File: src/rtl/keypad_pkg.sv
// keypad_pkg: shared types and helpers for the 4x4 keypad scanner.
//   scan_state_t : scanner FSM states (SCAN, EVAL)
//   KEY_ROWS/KEY_COLS/KEY_CODE_W : matrix geometry and event code width
//   onehot16()   : true when exactly one of 16 bits is set
//   idx16()      : index of the highest set bit (used on one-hot inputs)
package keypad_pkg;

  typedef enum logic {
    ST_SCAN = 1'b0,
    ST_EVAL = 1'b1
  } scan_state_t;

  localparam int KEY_ROWS   = 4;
  localparam int KEY_COLS   = 4;
  localparam int KEY_CODE_W = 5;

  function automatic logic onehot16(input logic [15:0] v);
    return (v != 16'd0) && ((v & (v - 16'd1)) == 16'd0);
  endfunction

  function automatic logic [3:0] idx16(input logic [15:0] v);
    logic [3:0] idx;
    idx = 4'd0;
    for (int i = 0; i < 16; i++)
      if (v[i]) idx = 4'(i);
    return idx;
  endfunction

endpackage

File: src/rtl/key_evt_reg.sv
// key_evt_reg: single-entry valid/ready event register with sticky overflow.
//   clk, rst      : clock, synchronous active-high reset
//   evt_valid     : one-cycle event strobe from the producer
//   evt_code      : event payload
//   key_ready     : consumer accepts when key_valid & key_ready
//   key_valid     : event held in the register
//   key_code      : held payload, stable while key_valid=1
//   overflow      : set when an event arrives and the register cannot take it
module key_evt_reg #(
  parameter int W = 5
) (
  input  logic         clk,
  input  logic         rst,
  input  logic         evt_valid,
  input  logic [W-1:0] evt_code,
  input  logic         key_ready,
  output logic         key_valid,
  output logic [W-1:0] key_code,
  output logic         overflow
);

  always_ff @(posedge clk) begin
    if (rst) begin
      key_valid <= 1'b0;
      key_code  <= '0;
      overflow  <= 1'b0;
    end else if (evt_valid) begin
      // A handshake in the same cycle frees the slot for the new event.
      if (!key_valid || key_ready) begin
        key_code  <= evt_code;
        key_valid <= 1'b1;
      end else begin
        overflow  <= 1'b1;
      end
    end else if (key_valid && key_ready) begin
      key_valid <= 1'b0;
    end
  end

endmodule

File: src/rtl/keypad_scan44.sv
// keypad_scan44: 4x4 matrix keypad scanner with whole-snapshot debounce.
//   clk, rst  : clock, synchronous active-high reset
//   row_out   : active-low one-cold row drive (4'b1111 during EVAL)
//   col_in    : active-low column sense (pulled up on the board)
//   key_code  : {release, row*4+col}
//   key_valid / key_ready : event handshake
//   key_held  : accepted snapshot has at least one key down
//   overflow  : sticky, an event was dropped
// Build option: define KEYSCAN_RELEASE_EV_EN to emit release events
// (key_code[4]=1) when a single held key goes back to no keys.
module keypad_scan44
  import keypad_pkg::*;
#(
  parameter int SCAN_DIV  = 50_000,
  parameter int DEB_SCANS = 4
) (
  input  logic                  clk,
  input  logic                  rst,
  output logic [3:0]            row_out,
  input  logic [3:0]            col_in,
  output logic [KEY_CODE_W-1:0] key_code,
  output logic                  key_valid,
  input  logic                  key_ready,
  output logic                  key_held,
  output logic                  overflow
);

  localparam int DIV_W   = $clog2(SCAN_DIV);
  localparam int MATCH_W = $clog2(DEB_SCANS + 1);
  localparam logic [DIV_W-1:0]   DIV_LAST  = DIV_W'(SCAN_DIV - 1);
  localparam logic [MATCH_W-1:0] MATCH_MAX = MATCH_W'(DEB_SCANS);

  scan_state_t         state, state_nxt;
  logic [DIV_W-1:0]    div;
  logic [1:0]          row;
  logic [15:0]         frame, snapshot, stable;
  logic [MATCH_W-1:0]  match, match_inc, match_nxt;
  logic                slot_end, accept, press_ev;
  logic                evt_valid;
  logic [KEY_CODE_W-1:0] evt_code;

  assign slot_end = (state == ST_SCAN) && (div == DIV_LAST);

  // FSM state register
  always_ff @(posedge clk) begin
    if (rst) state <= ST_SCAN;
    else     state <= state_nxt;
  end

  always_comb begin
    state_nxt = state;
    row_out   = 4'b1111;
    case (state)
      ST_SCAN: begin
        row_out = ~(4'b0001 << row);
        if (slot_end && row == 2'd3) state_nxt = ST_EVAL;
      end
      ST_EVAL: state_nxt = ST_SCAN;
      default: state_nxt = ST_SCAN;
    endcase
  end

  // Debounce: match saturates at DEB_SCANS; a non-zero updated match implies
  // frame==snapshot, so frame is the snapshot being accepted.
  assign match_inc = (match == MATCH_MAX) ? match : match + 1'b1;
  assign match_nxt = (frame == snapshot) ? match_inc : '0;
  assign accept    = (state == ST_EVAL) && (match_nxt == MATCH_MAX) && (frame != stable);
  assign press_ev  = (stable == 16'd0) && onehot16(frame);

`ifdef KEYSCAN_RELEASE_EV_EN
  logic rel_ev;
  assign rel_ev    = onehot16(stable) && (frame == 16'd0);
  assign evt_valid = accept && (press_ev || rel_ev);
  assign evt_code  = rel_ev ? {1'b1, idx16(stable)} : {1'b0, idx16(frame)};
`else
  assign evt_valid = accept && press_ev;
  assign evt_code  = {1'b0, idx16(frame)};
`endif

  always_ff @(posedge clk) begin
    if (rst) begin
      div      <= '0;
      row      <= 2'd0;
      frame    <= 16'd0;
      snapshot <= 16'd0;
      stable   <= 16'd0;
      match    <= '0;
      key_held <= 1'b0;
    end else begin
      case (state)
        ST_SCAN: begin
          if (slot_end) begin
            div <= '0;
            frame[{row, 2'b00} +: 4] <= ~col_in;
            if (row != 2'd3) row <= row + 2'd1;
          end else begin
            div <= div + 1'b1;
          end
        end
        ST_EVAL: begin
          row      <= 2'd0;
          div      <= '0;
          match    <= match_nxt;
          snapshot <= frame;
          if (accept) begin
            stable   <= frame;
            key_held <= (frame != 16'd0);
          end
        end
        default: ;
      endcase
    end
  end

  key_evt_reg #(.W(KEY_CODE_W)) u_evt (
    .clk       (clk),
    .rst       (rst),
    .evt_valid (evt_valid),
    .evt_code  (evt_code),
    .key_ready (key_ready),
    .key_valid (key_valid),
    .key_code  (key_code),
    .overflow  (overflow)
  );

endmodule
File: config.mk
export PLATFORM = ihp-sg13g2
export DESIGN_NAME = keypad_scan44
export DESIGN_NICKNAME = d
export VERILOG_FILES = /design/src/rtl/keypad_pkg.sv /design/src/rtl/key_evt_reg.sv /design/src/rtl/keypad_scan44.sv
export SDC_FILE = /design/constraint.sdc
export NUM_CORES = 1
export LEC_CHECK = 0
export BUFFER_PORTS_ARGS = -buffer_cell sg13g2_buf_2
export CORE_UTILIZATION = 37
export CTS_CLUSTER_SIZE = 8
export DETAILED_ROUTE_END_ITERATION = 8
export PLACE_DENSITY_LB_ADDON = 0.05
export SYNTH_ARGS = -nofsm -noshare
export SYNTH_HDL_FRONTEND = slang
export SYNTH_SLANG_ARGS = --single-unit
File: constraint.sdc
create_clock -name clk -period 1.43 [get_ports clk]
set_input_delay 0.0715 -clock clk [delete_from_list [all_inputs] [get_ports clk]]
set_output_delay 0.0715 -clock clk [all_outputs]
set_load 0.05 [all_outputs]
==> results of run 1 <==
[cells in the mapped netlist (4+ instances only)]
cell	n
buf_8	9
o21ai_1	10
nor2_1	36
xnor2_1	23
xor2_1	24
nor2b_1	7
nand3_1	7
nor3_1	7
nor4_1	16
mux2_1	8
or2_1	13
inv_1	13
nand2_1	85
nand4_1	15
nand2b_1	14
a21oi_1	59
buf_2	7
buf_1	22
dfrbpq_1	77
and4_1	4
[worst paths after layout]
check,start,to,slack (ns),cells after the start
max,snapshot[10],u_evt.key_code[1],-0.07,8
min,col_in[0],frame[0],0.03,3
max reg2reg,snapshot[10],u_evt.key_code[1],-0.07,8
min reg2reg,u_evt.overflow,u_evt.overflow,0.30,2
[worst reg2reg max path, stage by stage (launching register included)]
cell and delay (ns):
dfrbpq_1 0.20, xnor2_1 0.10, nand4_1 0.13, buf_2 0.11
nor4_2 0.17, and4_1 0.22, nand4_1 0.19, buf_4 0.13
mux2_1 0.13
[power by group through the flow]
stage,sequential [W],combinational (W),clock (W)
final,0.00293,0.0000771,0.00242
after CTS,0.00293,0.0000747,0.00247
after detailed placement,0.00295,0.0000704,0
after global routing,0.00293,0.0000890,0.00256
after floorplan,0.00295,0.0000485,0
after global placement,0.00295,0.0000704,0
[logic make-up (layout without fill, tap and decap cells)]
logic type / after synthesis / count (layout) / synth area share [%]
and+or+nand+nor: 220 / 220 / 24.6
buffers and inverters: 55 / 155 / 7.96
muxes: 8 / 8 / 1.85
DFF: 77 / 77 / 47.9
other: 2 / 78 / 0.185
AOI/OAI and AO/OA: 74 / 74 / 8.81
xor gates and xnor gates: 47 / 47 / 8.67
[repair_timing]
action | 4_1_cts | 5_1_grt
gates resized for setup | 26 | 13
endpoints found under the hold margin | 5 | 0
endpoints found under the setup margin | 24 | 41
gates cloned | 0 | 0
pin swaps | 13 | 9
hold buffers | 2 | 0
setup buffers | 5 | 1
[layer usage]
layer	global-route usage (%)	part of all wire [%]	up-vias
Metal1	-	-	1948
Metal2	16.8	56	1606
Metal3	10.4	43	64
Metal4	0	1.3	0
Metal5	0	0	-
[flip-flops by register name, indices dropped and copies added (netlist names)]
| register | flops |
|---|---|
| key_held | 1 |
| match | 3 |
| snapshot | 16 |
| row | 2 |
| u_evt.key_code | 4 |
| frame | 16 |
| state | 1 |
| u_evt.key_valid | 1 |
| div | 16 |
| stable | 16 |
| u_evt.overflow | 1 |
[metrics by stage]
stage	setup slack, ns	cells	power, W
global placement	-0.140	633	0.00302
global route	-0.157	659	0.00557
finish	-0.0735	659	0.00542
detailed placement	-0.149	633	0.00302
CTS	-0.0689	660	0.00548
floorplan	0.00280	559	0.00300
[layout make-up]
class,instances,area (sq um),area share [%]
sequential,77,3780,38.3
multi-input combinational,349,3600,36.4
timing repair buffer,122,1100,11.1
inverter,13,70.8,0.716
clock buffer,17,749,7.58
tie,78,566,5.73
clock inverter,3,16.3,0.165
==> reports/metrics.csv, run 1 <==
metric;value;unit
p_int;0.00462;W
finalInstanceArea;9890;sq um
tightestPinTransition;0.224;ns
status;complete, but fails checks;
crit_fanout;4;
slew_headroom;91.1;%
cts.clk_slew.worst_paths;0.03;ns
ys_seq_elements;77;
cts_sinks;77;
setup_slack;-0.0735;ns
drv_fanout;1;
combinationalPowerShare;1.4;%
path_buf_inv;2;
pin_count;19;
grt_pass1_vias;3819;
hold_viol;0;
maxCapViolCount;0;
p_sw;0.000797;W
routabilityCongestion;0.472;
dpl_cell_area;8850;sq um
drc;0;
vdd_drop_max;12300;uV
via_count;3618;
p_leak;728;nW
synthCells;483;
cts_max_level;4;
arrival;1.68;ns
synth_area_per_cell;16.3;sq um
clk_path_buf_depth;2;
die_h;181;microns
grt_max_degree;17;
start_util;37.7;%
antenna_found_initial;0;
yosysWarnings;1;
fillers;1298;
tap_cells;0;
syn_to_final_growth;25.7;%
p_clk_share;44.6;%
routed_via_density;5.49;
tritoncts;built;
crit_top_cell;nand4_1;
setup-tns-final;-0.495;ns
die_x;181;microns
min_period_over_period;105;%
hold_ws;0.0269;ns
antenna_left;0;
clock_skew;0.0118;ns
path_class;register to register;
sequentialPowerShare;54.0;%
dr_wl_metal4;201;microns
critPathSlowestCell;and4_1;
yosysSeqAreaShare;47.9;%
crit_chain;xnor2_1 > nand4_1 > buf_2 > nor4_2 > and4_1 > nand4_1 > buf_4 > mux2_1;
crit_required;1.61;ns
grt.total_usage;6.61;%
grt_pass1_wl;24500;microns
drt-initial-drc-count;200;
powerDensity;548;nW/um^2
fmax;665;MHz
fp-row-count;38;
min_period;1.50;ns
finalSetupViolCount;16;
fp.coreArea;20900;sq um
path_delay_family;simple AND/OR/NAND/NOR gates;
drive_gt1_share;14.9;%
synth_ff_type;dfrbpq_1;
firstDrtPassIters;4;
io_buffers;17;
synth_area;7870;sq um
worstSetupEndpointType;register;
hold_class;input pin to register;
fin_nets;665;
numCtsBuffers;17;
startpoint_type;register;
clk_root_buffer_cell;buf_8;
slew_violations;0;
failed_checks;fanout limit, setup timing;
fin_util;47.3;%
yosysTopAreaCell;dfrbpq_1;
dieArea;32700;sq um
ys_top_cells_by_area;dfrbpq_1 48%, nand2_1 7.8%, a21oi_1 6.8%;
wl_metal3;6460;microns
ys_types;34;
p_sw_share;14.7;%
rsz0062_at_grt;true;
final_common_cell;nand2_1;
n_antenna_cell;0;
finalWirelength;15000;microns
yosysTopAreaCellShare;47.9;%
grt_overflow;0;
final_cell_mix;78 x nand2_1, 77 x tiehi, 74 x buf_1;
dp_hpwl;11600;microns
wl_per_cell;22.8;microns
clk_latency;0.30;ns
max_stage_delay;0.22;ns
wl_metal2;8350;microns
No activity file was read; power rests on OpenSTA's default activity.
==> run 2: changes to the inputs <==
--- a/config.mk
+++ b/config.mk
@@ -6,6 +6,7 @@
 export NUM_CORES = 1
 export LEC_CHECK = 0
 export BUFFER_PORTS_ARGS = -buffer_cell sg13g2_buf_2
+export CORE_MARGIN = 24
 export CORE_UTILIZATION = 37
 export CTS_CLUSTER_SIZE = 8
 export DETAILED_ROUTE_END_ITERATION = 8
==> constraint.sdc (replaced) <==
create_clock -name clk -period 1.88 [get_ports clk]
set_input_delay 0.094 -clock clk [delete_from_list [all_inputs] [get_ports clk]]
set_output_delay 0.094 -clock clk [all_outputs]
set_load 0.05 [all_outputs]
==> run 2 against run 1 <==
  * The flow finishes with violations (fanout limit)
  * Clock skew down 0.0064 ns
  * First-iteration DRC count down 34%
  * Worst setup slack better by 0.28 ns
  * Routed wire length rose by 0.55%
  * Global-route usage is 0.80 points lower
  * Critical path depth increased by 2
  * Flip-flop and latch count stayed put
  * Register-to-register slack gained 0.28 ns
  * Worst hold slack better by 0.016 ns
  * Non-clock buffer count decreased by 58
  * Maximum frequency is 10% lower
  * Largest cell class unchanged
  * Largest power group unchanged
==> reports/metrics.csv, run 2 (synthesis results as in run 1) <==
metric;value;unit;change
setup_slack;0.205;ns;+0.279 ns
cts_max_level;4;;unchanged
numCtsBuffers;17;;unchanged
grt_pass1_wl;24300;microns;-1.0%
routabilityCongestion;0.465;;-1.7%
finalSetupViolCount;0;;-16
drc;0;;unchanged
cts_sinks;77;;unchanged
cts.clk_slew.worst_paths;0.03;ns;about the same
cts_setup_buffers;0;;-5
arrival;1.84;ns;+0.16 ns
fin_nets;607;;-8.7%
r2r_end;stable[1];;
hold_start;col_in[1];;
stdcell_count;601;;-8.8%
clk_root_buffer_cell;buf_8;;
hold_viol;0;;unchanged
n_antenna_cell;0;;unchanged
via_count;3479;;-3.8%
startpoint;frame[12];;
dieArea;37600;sq um;+15%
dp_hpwl;11500;microns;-0.85%
dp.cells;581;;-8.2%
crit_required;2.04;ns;+0.43 ns
setup-tns-final;0;ns;+0.495 ns
antenna_found_initial;0;;unchanged
reg2reg_slack;0.21;ns;+0.28 ns
antenna_left;0;;unchanged
die_x;194;microns;+7.2%
failed_checks;fanout limit;;
fp.coreArea;20300;sq um;-2.6%
worstSetupEndpointType;register;;
vdd_drop_max;9710;uV;-21%
drv_fanout;1;;unchanged
tap_cells;0;;unchanged
io_buffers;17;;unchanged
die_h;194;microns;+7.2%
pin_count;19;;unchanged
slew_violations;0;;unchanged
start_util;38.7;%;+1.0 points
slew_headroom;85.3;%;-5.7 points
clk_path_buf_depth;2;;unchanged
clock_skew;0.00543;ns;-0.00638 ns
r2r-start;frame[12];;
powerDensity;450;nW/um^2;-18%
rsz0062_at_grt;false;;
pre_cts_slack;0.192;ns;+0.342 ns
finalWirelength;15100;microns;+0.55%
routed_via_density;5.79;;+5.4%
hold_depth;3;;unchanged
tightestPinTransition;0.368;ns;+0.144 ns
drive_gt1_share;7.82;%;-7.1 points
grt.total_usage;5.81;%;-0.80 points
worstRegToRegCells;10;;+2
tritoncts;built;;
grt_overflow;0;;unchanged
min_period;1.67;ns;+0.171 ns
startpoint_type;register;;
final_cell_mix;85 x nand2_1, 77 x dfrbpq_1, 77 x tiehi;;
grt_max_degree;17;;unchanged
drt-initial-drc-count;132;;-34%
p_leak;737;nW;+1.2%
clk_latency;0.30;ns;about the same
fmax;597;MHz;-10%
grt_pass1_vias;3693;;-3.3%
crit_fanout;8;;+4
wl_per_cell;25.1;microns;+10%
min_to;frame[1];;
firstDrtPassIters;4;;unchanged
fp-row-count;37;;-2.6%
syn_to_final_growth;16.4;%;
hold_class;input pin to register;;
cts_resized;0;;-100%
hold_buffers;0;;-2
path_class;register to register;;
final_common_cell;nand2_1;;
maxCapViolCount;0;;unchanged
min_period_over_period;89.1;%;-16 points
status;complete, but fails checks;;
-- run 2: worst max path at each step --
stage / endpoint / slack [ns] / cells after the start
after detailed placement: stable[1] / 0.19 / 10
after global routing: stable[0] / 0.05 / 10
after floorplan: u_evt.key_code[2] / 0.45 / 9
after CTS: stable[1] / 0.19 / 10
final: stable[1] / 0.21 / 10
after global placement: stable[10] / 0.19 / 8
-- run 2: metrics by stage --
stage	total power (W)	utilization, %	hold slack [ns]	area (sq um)
2_1_floorplan	0.00228	-	0.229	8420
3_3_place_gp	0.00230	41.2	0.289	8380
3_5_place_dp	0.00230	41.2	0.305	8390
4_1_cts	0.00416	45.0	0.0318	9150
5_1_grt	0.00423	45.0	0.0444	9150
6_report	0.00412	45.0	0.0428	9150
-- run 2: report_power, final --
group | switching [W] | total (W) | internal (W)
sequential | 0.00000325 | 0.00223 | 0.00222
combinational | 0.0000420 | 0.0000540 | 0.0000120
clock | 0.000558 | 0.00183 | 0.00128
-- run 2: per-layer routing --
metal   track usage, %  wire length [microns]  vias up
Metal3            10.6                   7550       70
Metal4           0.108                    387        8
Metal1               -                      -     1826
Metal5               0                     20        -
Metal2            12.8                   7130     1575
-- run 2: layout make-up --
cell class / count / area (sq um)
clock buffer: 17 / 749
clock inverter: 3 / 16.3
fill: 1244 / 11200
inverter: 13 / 70.8
multi-input combinational: 349 / 3450
sequential: 77 / 3770
tie: 78 / 566
timing repair buffer: 64 / 524
-- run 2: worst max-delay path, stage by stage (launching register included) --
cell and delay (ns):
dfrbpq_1 0.27, buf_1 0.18, xor2_1 0.09, nor4_1 0.17, nand4_1 0.18, nand4_1 0.10
buf_4 0.12, buf_1 0.08, buf_1 0.17, nand2_1 0.09, a21oi_1 0.09
==> run 3: changes to the inputs <==
--- a/config.mk
+++ b/config.mk
@@ -10,6 +10,7 @@
 export CORE_UTILIZATION = 37
 export CTS_CLUSTER_SIZE = 8
 export DETAILED_ROUTE_END_ITERATION = 8
+export GPL_TIMING_DRIVEN = 0
 export PLACE_DENSITY_LB_ADDON = 0.05
 export SYNTH_ARGS = -nofsm -noshare
 export SYNTH_HDL_FRONTEND = slang
==> constraint.sdc (replaced) <==
create_clock -name clk -period 1.4 [get_ports clk]
set_input_delay 0.07 -clock clk [delete_from_list [all_inputs] [get_ports clk]]
set_output_delay 0.07 -clock clk [all_outputs]
set_load 0.05 [all_outputs]
==> run 3 against run 2 <==
  * The run ends with fanout limit, setup timing unresolved
  * Worst setup slack lost 0.41 ns
  * Critical path depth up 2
  * Global-route usage grew 0.80 points
  * Die area stayed put
  * Design area grew 19%
  * Sequential power up 34%
  * Critical endpoint is now stable[2]
  * Largest cell class unchanged
  * Largest power group unchanged
  * Highest routed layer unchanged
==> reports/metrics.csv, run 3 (synthesis results as in run 1) <==
metric;value;unit;change
min_period;1.61;ns;-0.0690 ns
min_to;u_evt.key_code[3];;
reg2reg_slack;-0.21;ns;-0.41 ns
setup-tns-final;-3.60;ns;-3.60 ns
status;complete, but fails checks;;
fin_nets;671;;+11%
cts_sinks;77;;unchanged
startpoint_type;register;;
hold_start;rst;;
critPathSlowestCell;and4_1;;
hold_viol;0;;unchanged
hold_depth;3;;unchanged
syn_to_final_growth;37.9;%;
finalWirelength;17300;microns;+15%
dieArea;37600;sq um;unchanged
dp_hpwl;12600;microns;+9.2%
slew_headroom;87.1;%;+1.8 points
drv_fanout;1;;unchanged
pre_cts_slack;-0.725;ns;-0.917 ns
routed_via_density;5.63;;-2.8%
final_common_cell;tiehi;;
antenna_left;0;;unchanged
cts_max_level;4;;unchanged
hold_class;input pin to register;;
worstSetupEndpointType;register;;
p_leak;675;nW;-8.4%
maxCapViolCount;0;;unchanged
grt_pass1_wl;26900;microns;+11%
fillers;1146;;-7.9%
min_period_over_period;115;%;+26 points
drt-initial-drc-count;184;;+39%
die_x;194;microns;unchanged
crit_required;1.56;ns;-0.48 ns
tritoncts;built;;
clk_path_buf_depth;2;;unchanged
crit_fanout;7;;-1
tap_cells;0;;unchanged
crit_chain;buf_8 > buf_16 > xnor2_1 > nand4_1 > nor4_2 > and4_1 > buf_8 > buf_16 > buf_1 > buf_16 > nand2_1 > a21oi_1;;
r2r-start;frame[14];;
arrival;1.77;ns;-0.07 ns
path_class;register to register;;
clk_root_buffer_cell;buf_8;;
max_stage_delay;0.20;ns;-0.07 ns
clock_skew;0.00580;ns;+0.000366 ns
numCtsBuffers;17;;unchanged
powerDensity;510;nW/um^2;+13%
fp.coreArea;20300;sq um;unchanged
n_antenna_cell;0;;unchanged
vdd_drop_max;24000;uV;+150%
io_buffers;16;;-1
grt_overflow;0;;unchanged
pin_count;19;;unchanged
firstDrtPassIters;4;;unchanged
grt.total_usage;6.62;%;+0.80 points
wl_metal3;8500;microns;+13%
setup_slack;-0.206;ns;-0.411 ns
via_count;3742;;+7.6%
routabilityCongestion;0.460;;-1.0%
wl_metal2;8560;microns;+20%
fmax;623;MHz;+4.3%
slew_violations;0;;unchanged
hold_ws;0.0153;ns;-0.0276 ns
grt_max_degree;17;;unchanged
start_util;38.7;%;unchanged
tightestPinTransition;0.323;ns;-0.0451 ns
drc;0;;unchanged
fp-row-count;37;;unchanged
crit_top_cell;buf_16;;
drive_gt1_share;21.5;%;+14 points
top_layer;Metal5;;
die_h;194;microns;unchanged
final_cell_mix;77 x tiehi, 73 x nand2_1, 61 x dfrbpq_1;;
clk_latency;0.30;ns;about the same
finalSetupViolCount;22;;+22
fin_util;53.3;%;+8.3 points
antenna_found_initial;0;;unchanged
rsz0062_at_grt;true;;
wl_per_cell;26.1;microns;+3.8%
failed_checks;fanout limit, setup timing;;
dr_wl_metal4;247;microns;-36%
worstRegToRegCells;12;;+2
grt_pass1_vias;3918;;+6.1%
r2r_end;stable[2];;
cts.clk_slew.worst_paths;0.03;ns;about the same
run 3: per-layer routing:
metal,vias to the layer above,track usage [%]
Metal1,1970,-
Metal2,1716,14.7
Metal3,54,12.0
Metal4,2,0
Metal5,-,0
run 3: timing repair:
item / CTS / global route
hold buffers: 2 / 0
pin swaps: 28 / 26
hold endpoints to repair: 3 / 0
endpoints found under the setup margin: 56 / 61
cloned: 0 / 0
resized for setup: 87 / 67
setup buffers: 24 / 21
run 3: worst max path at each step:
stage,startpoint,slack (ns),depth (start not counted),end
floorplan,frame[10],0.006,9,u_evt.key_code[2]
global placement,frame[2],-0.28,8,u_evt.key_code[1]
detailed placement,frame[10],-0.72,11,u_evt.key_code[3]
CTS,frame[13],-0.27,11,u_evt.key_code[3]
global route,frame[14],-0.31,11,u_evt.key_code[0]
finish,frame[14],-0.21,12,stable[2]
run 3: final cells by class:
type	count	area, sq um	share of cell area [%]
flip-flops and latches	77	3800	35.0
inverters	13	70.8	0.652
clock buffers	17	749	6.91
repair buffers	91	1440	13.3
clock inverters	3	16.3	0.150
tie cells	78	566	5.22
multi-input cells	349	3670	33.8
plain buffers	37	535	4.93
run 3: power by group:
group / switching [W] / internal, W / total, W
combinational: 0.0000660 / 0.0000220 / 0.0000881
clock: 0.000741 / 0.00171 / 0.00246
sequential: 0.00000440 / 0.00299 / 0.00299
run 3: metrics by stage:
stage | instance area, sq um | total power (W) | cells
floorplan | 8420 | 0.00307 | 559
global placement | 8560 | 0.00309 | 575
detailed placement | 8790 | 0.00310 | 606
CTS | 10400 | 0.00557 | 650
global route | 10900 | 0.00568 | 665
finish | 10900 | 0.00554 | 665
run 3: critical path, delay by kind of cell, from the launching register on:
| family | cells | cell delay (ns) |
|---|---|---|
| buffers and inverters | 6 | 0.51 |
| AO/OA/AOI/OAI | 1 | 0.08 |
| XOR/XNOR | 1 | 0.08 |
| flip-flops | 1 | 0.19 |
| AND/OR/NAND/NOR | 4 | 0.61 |
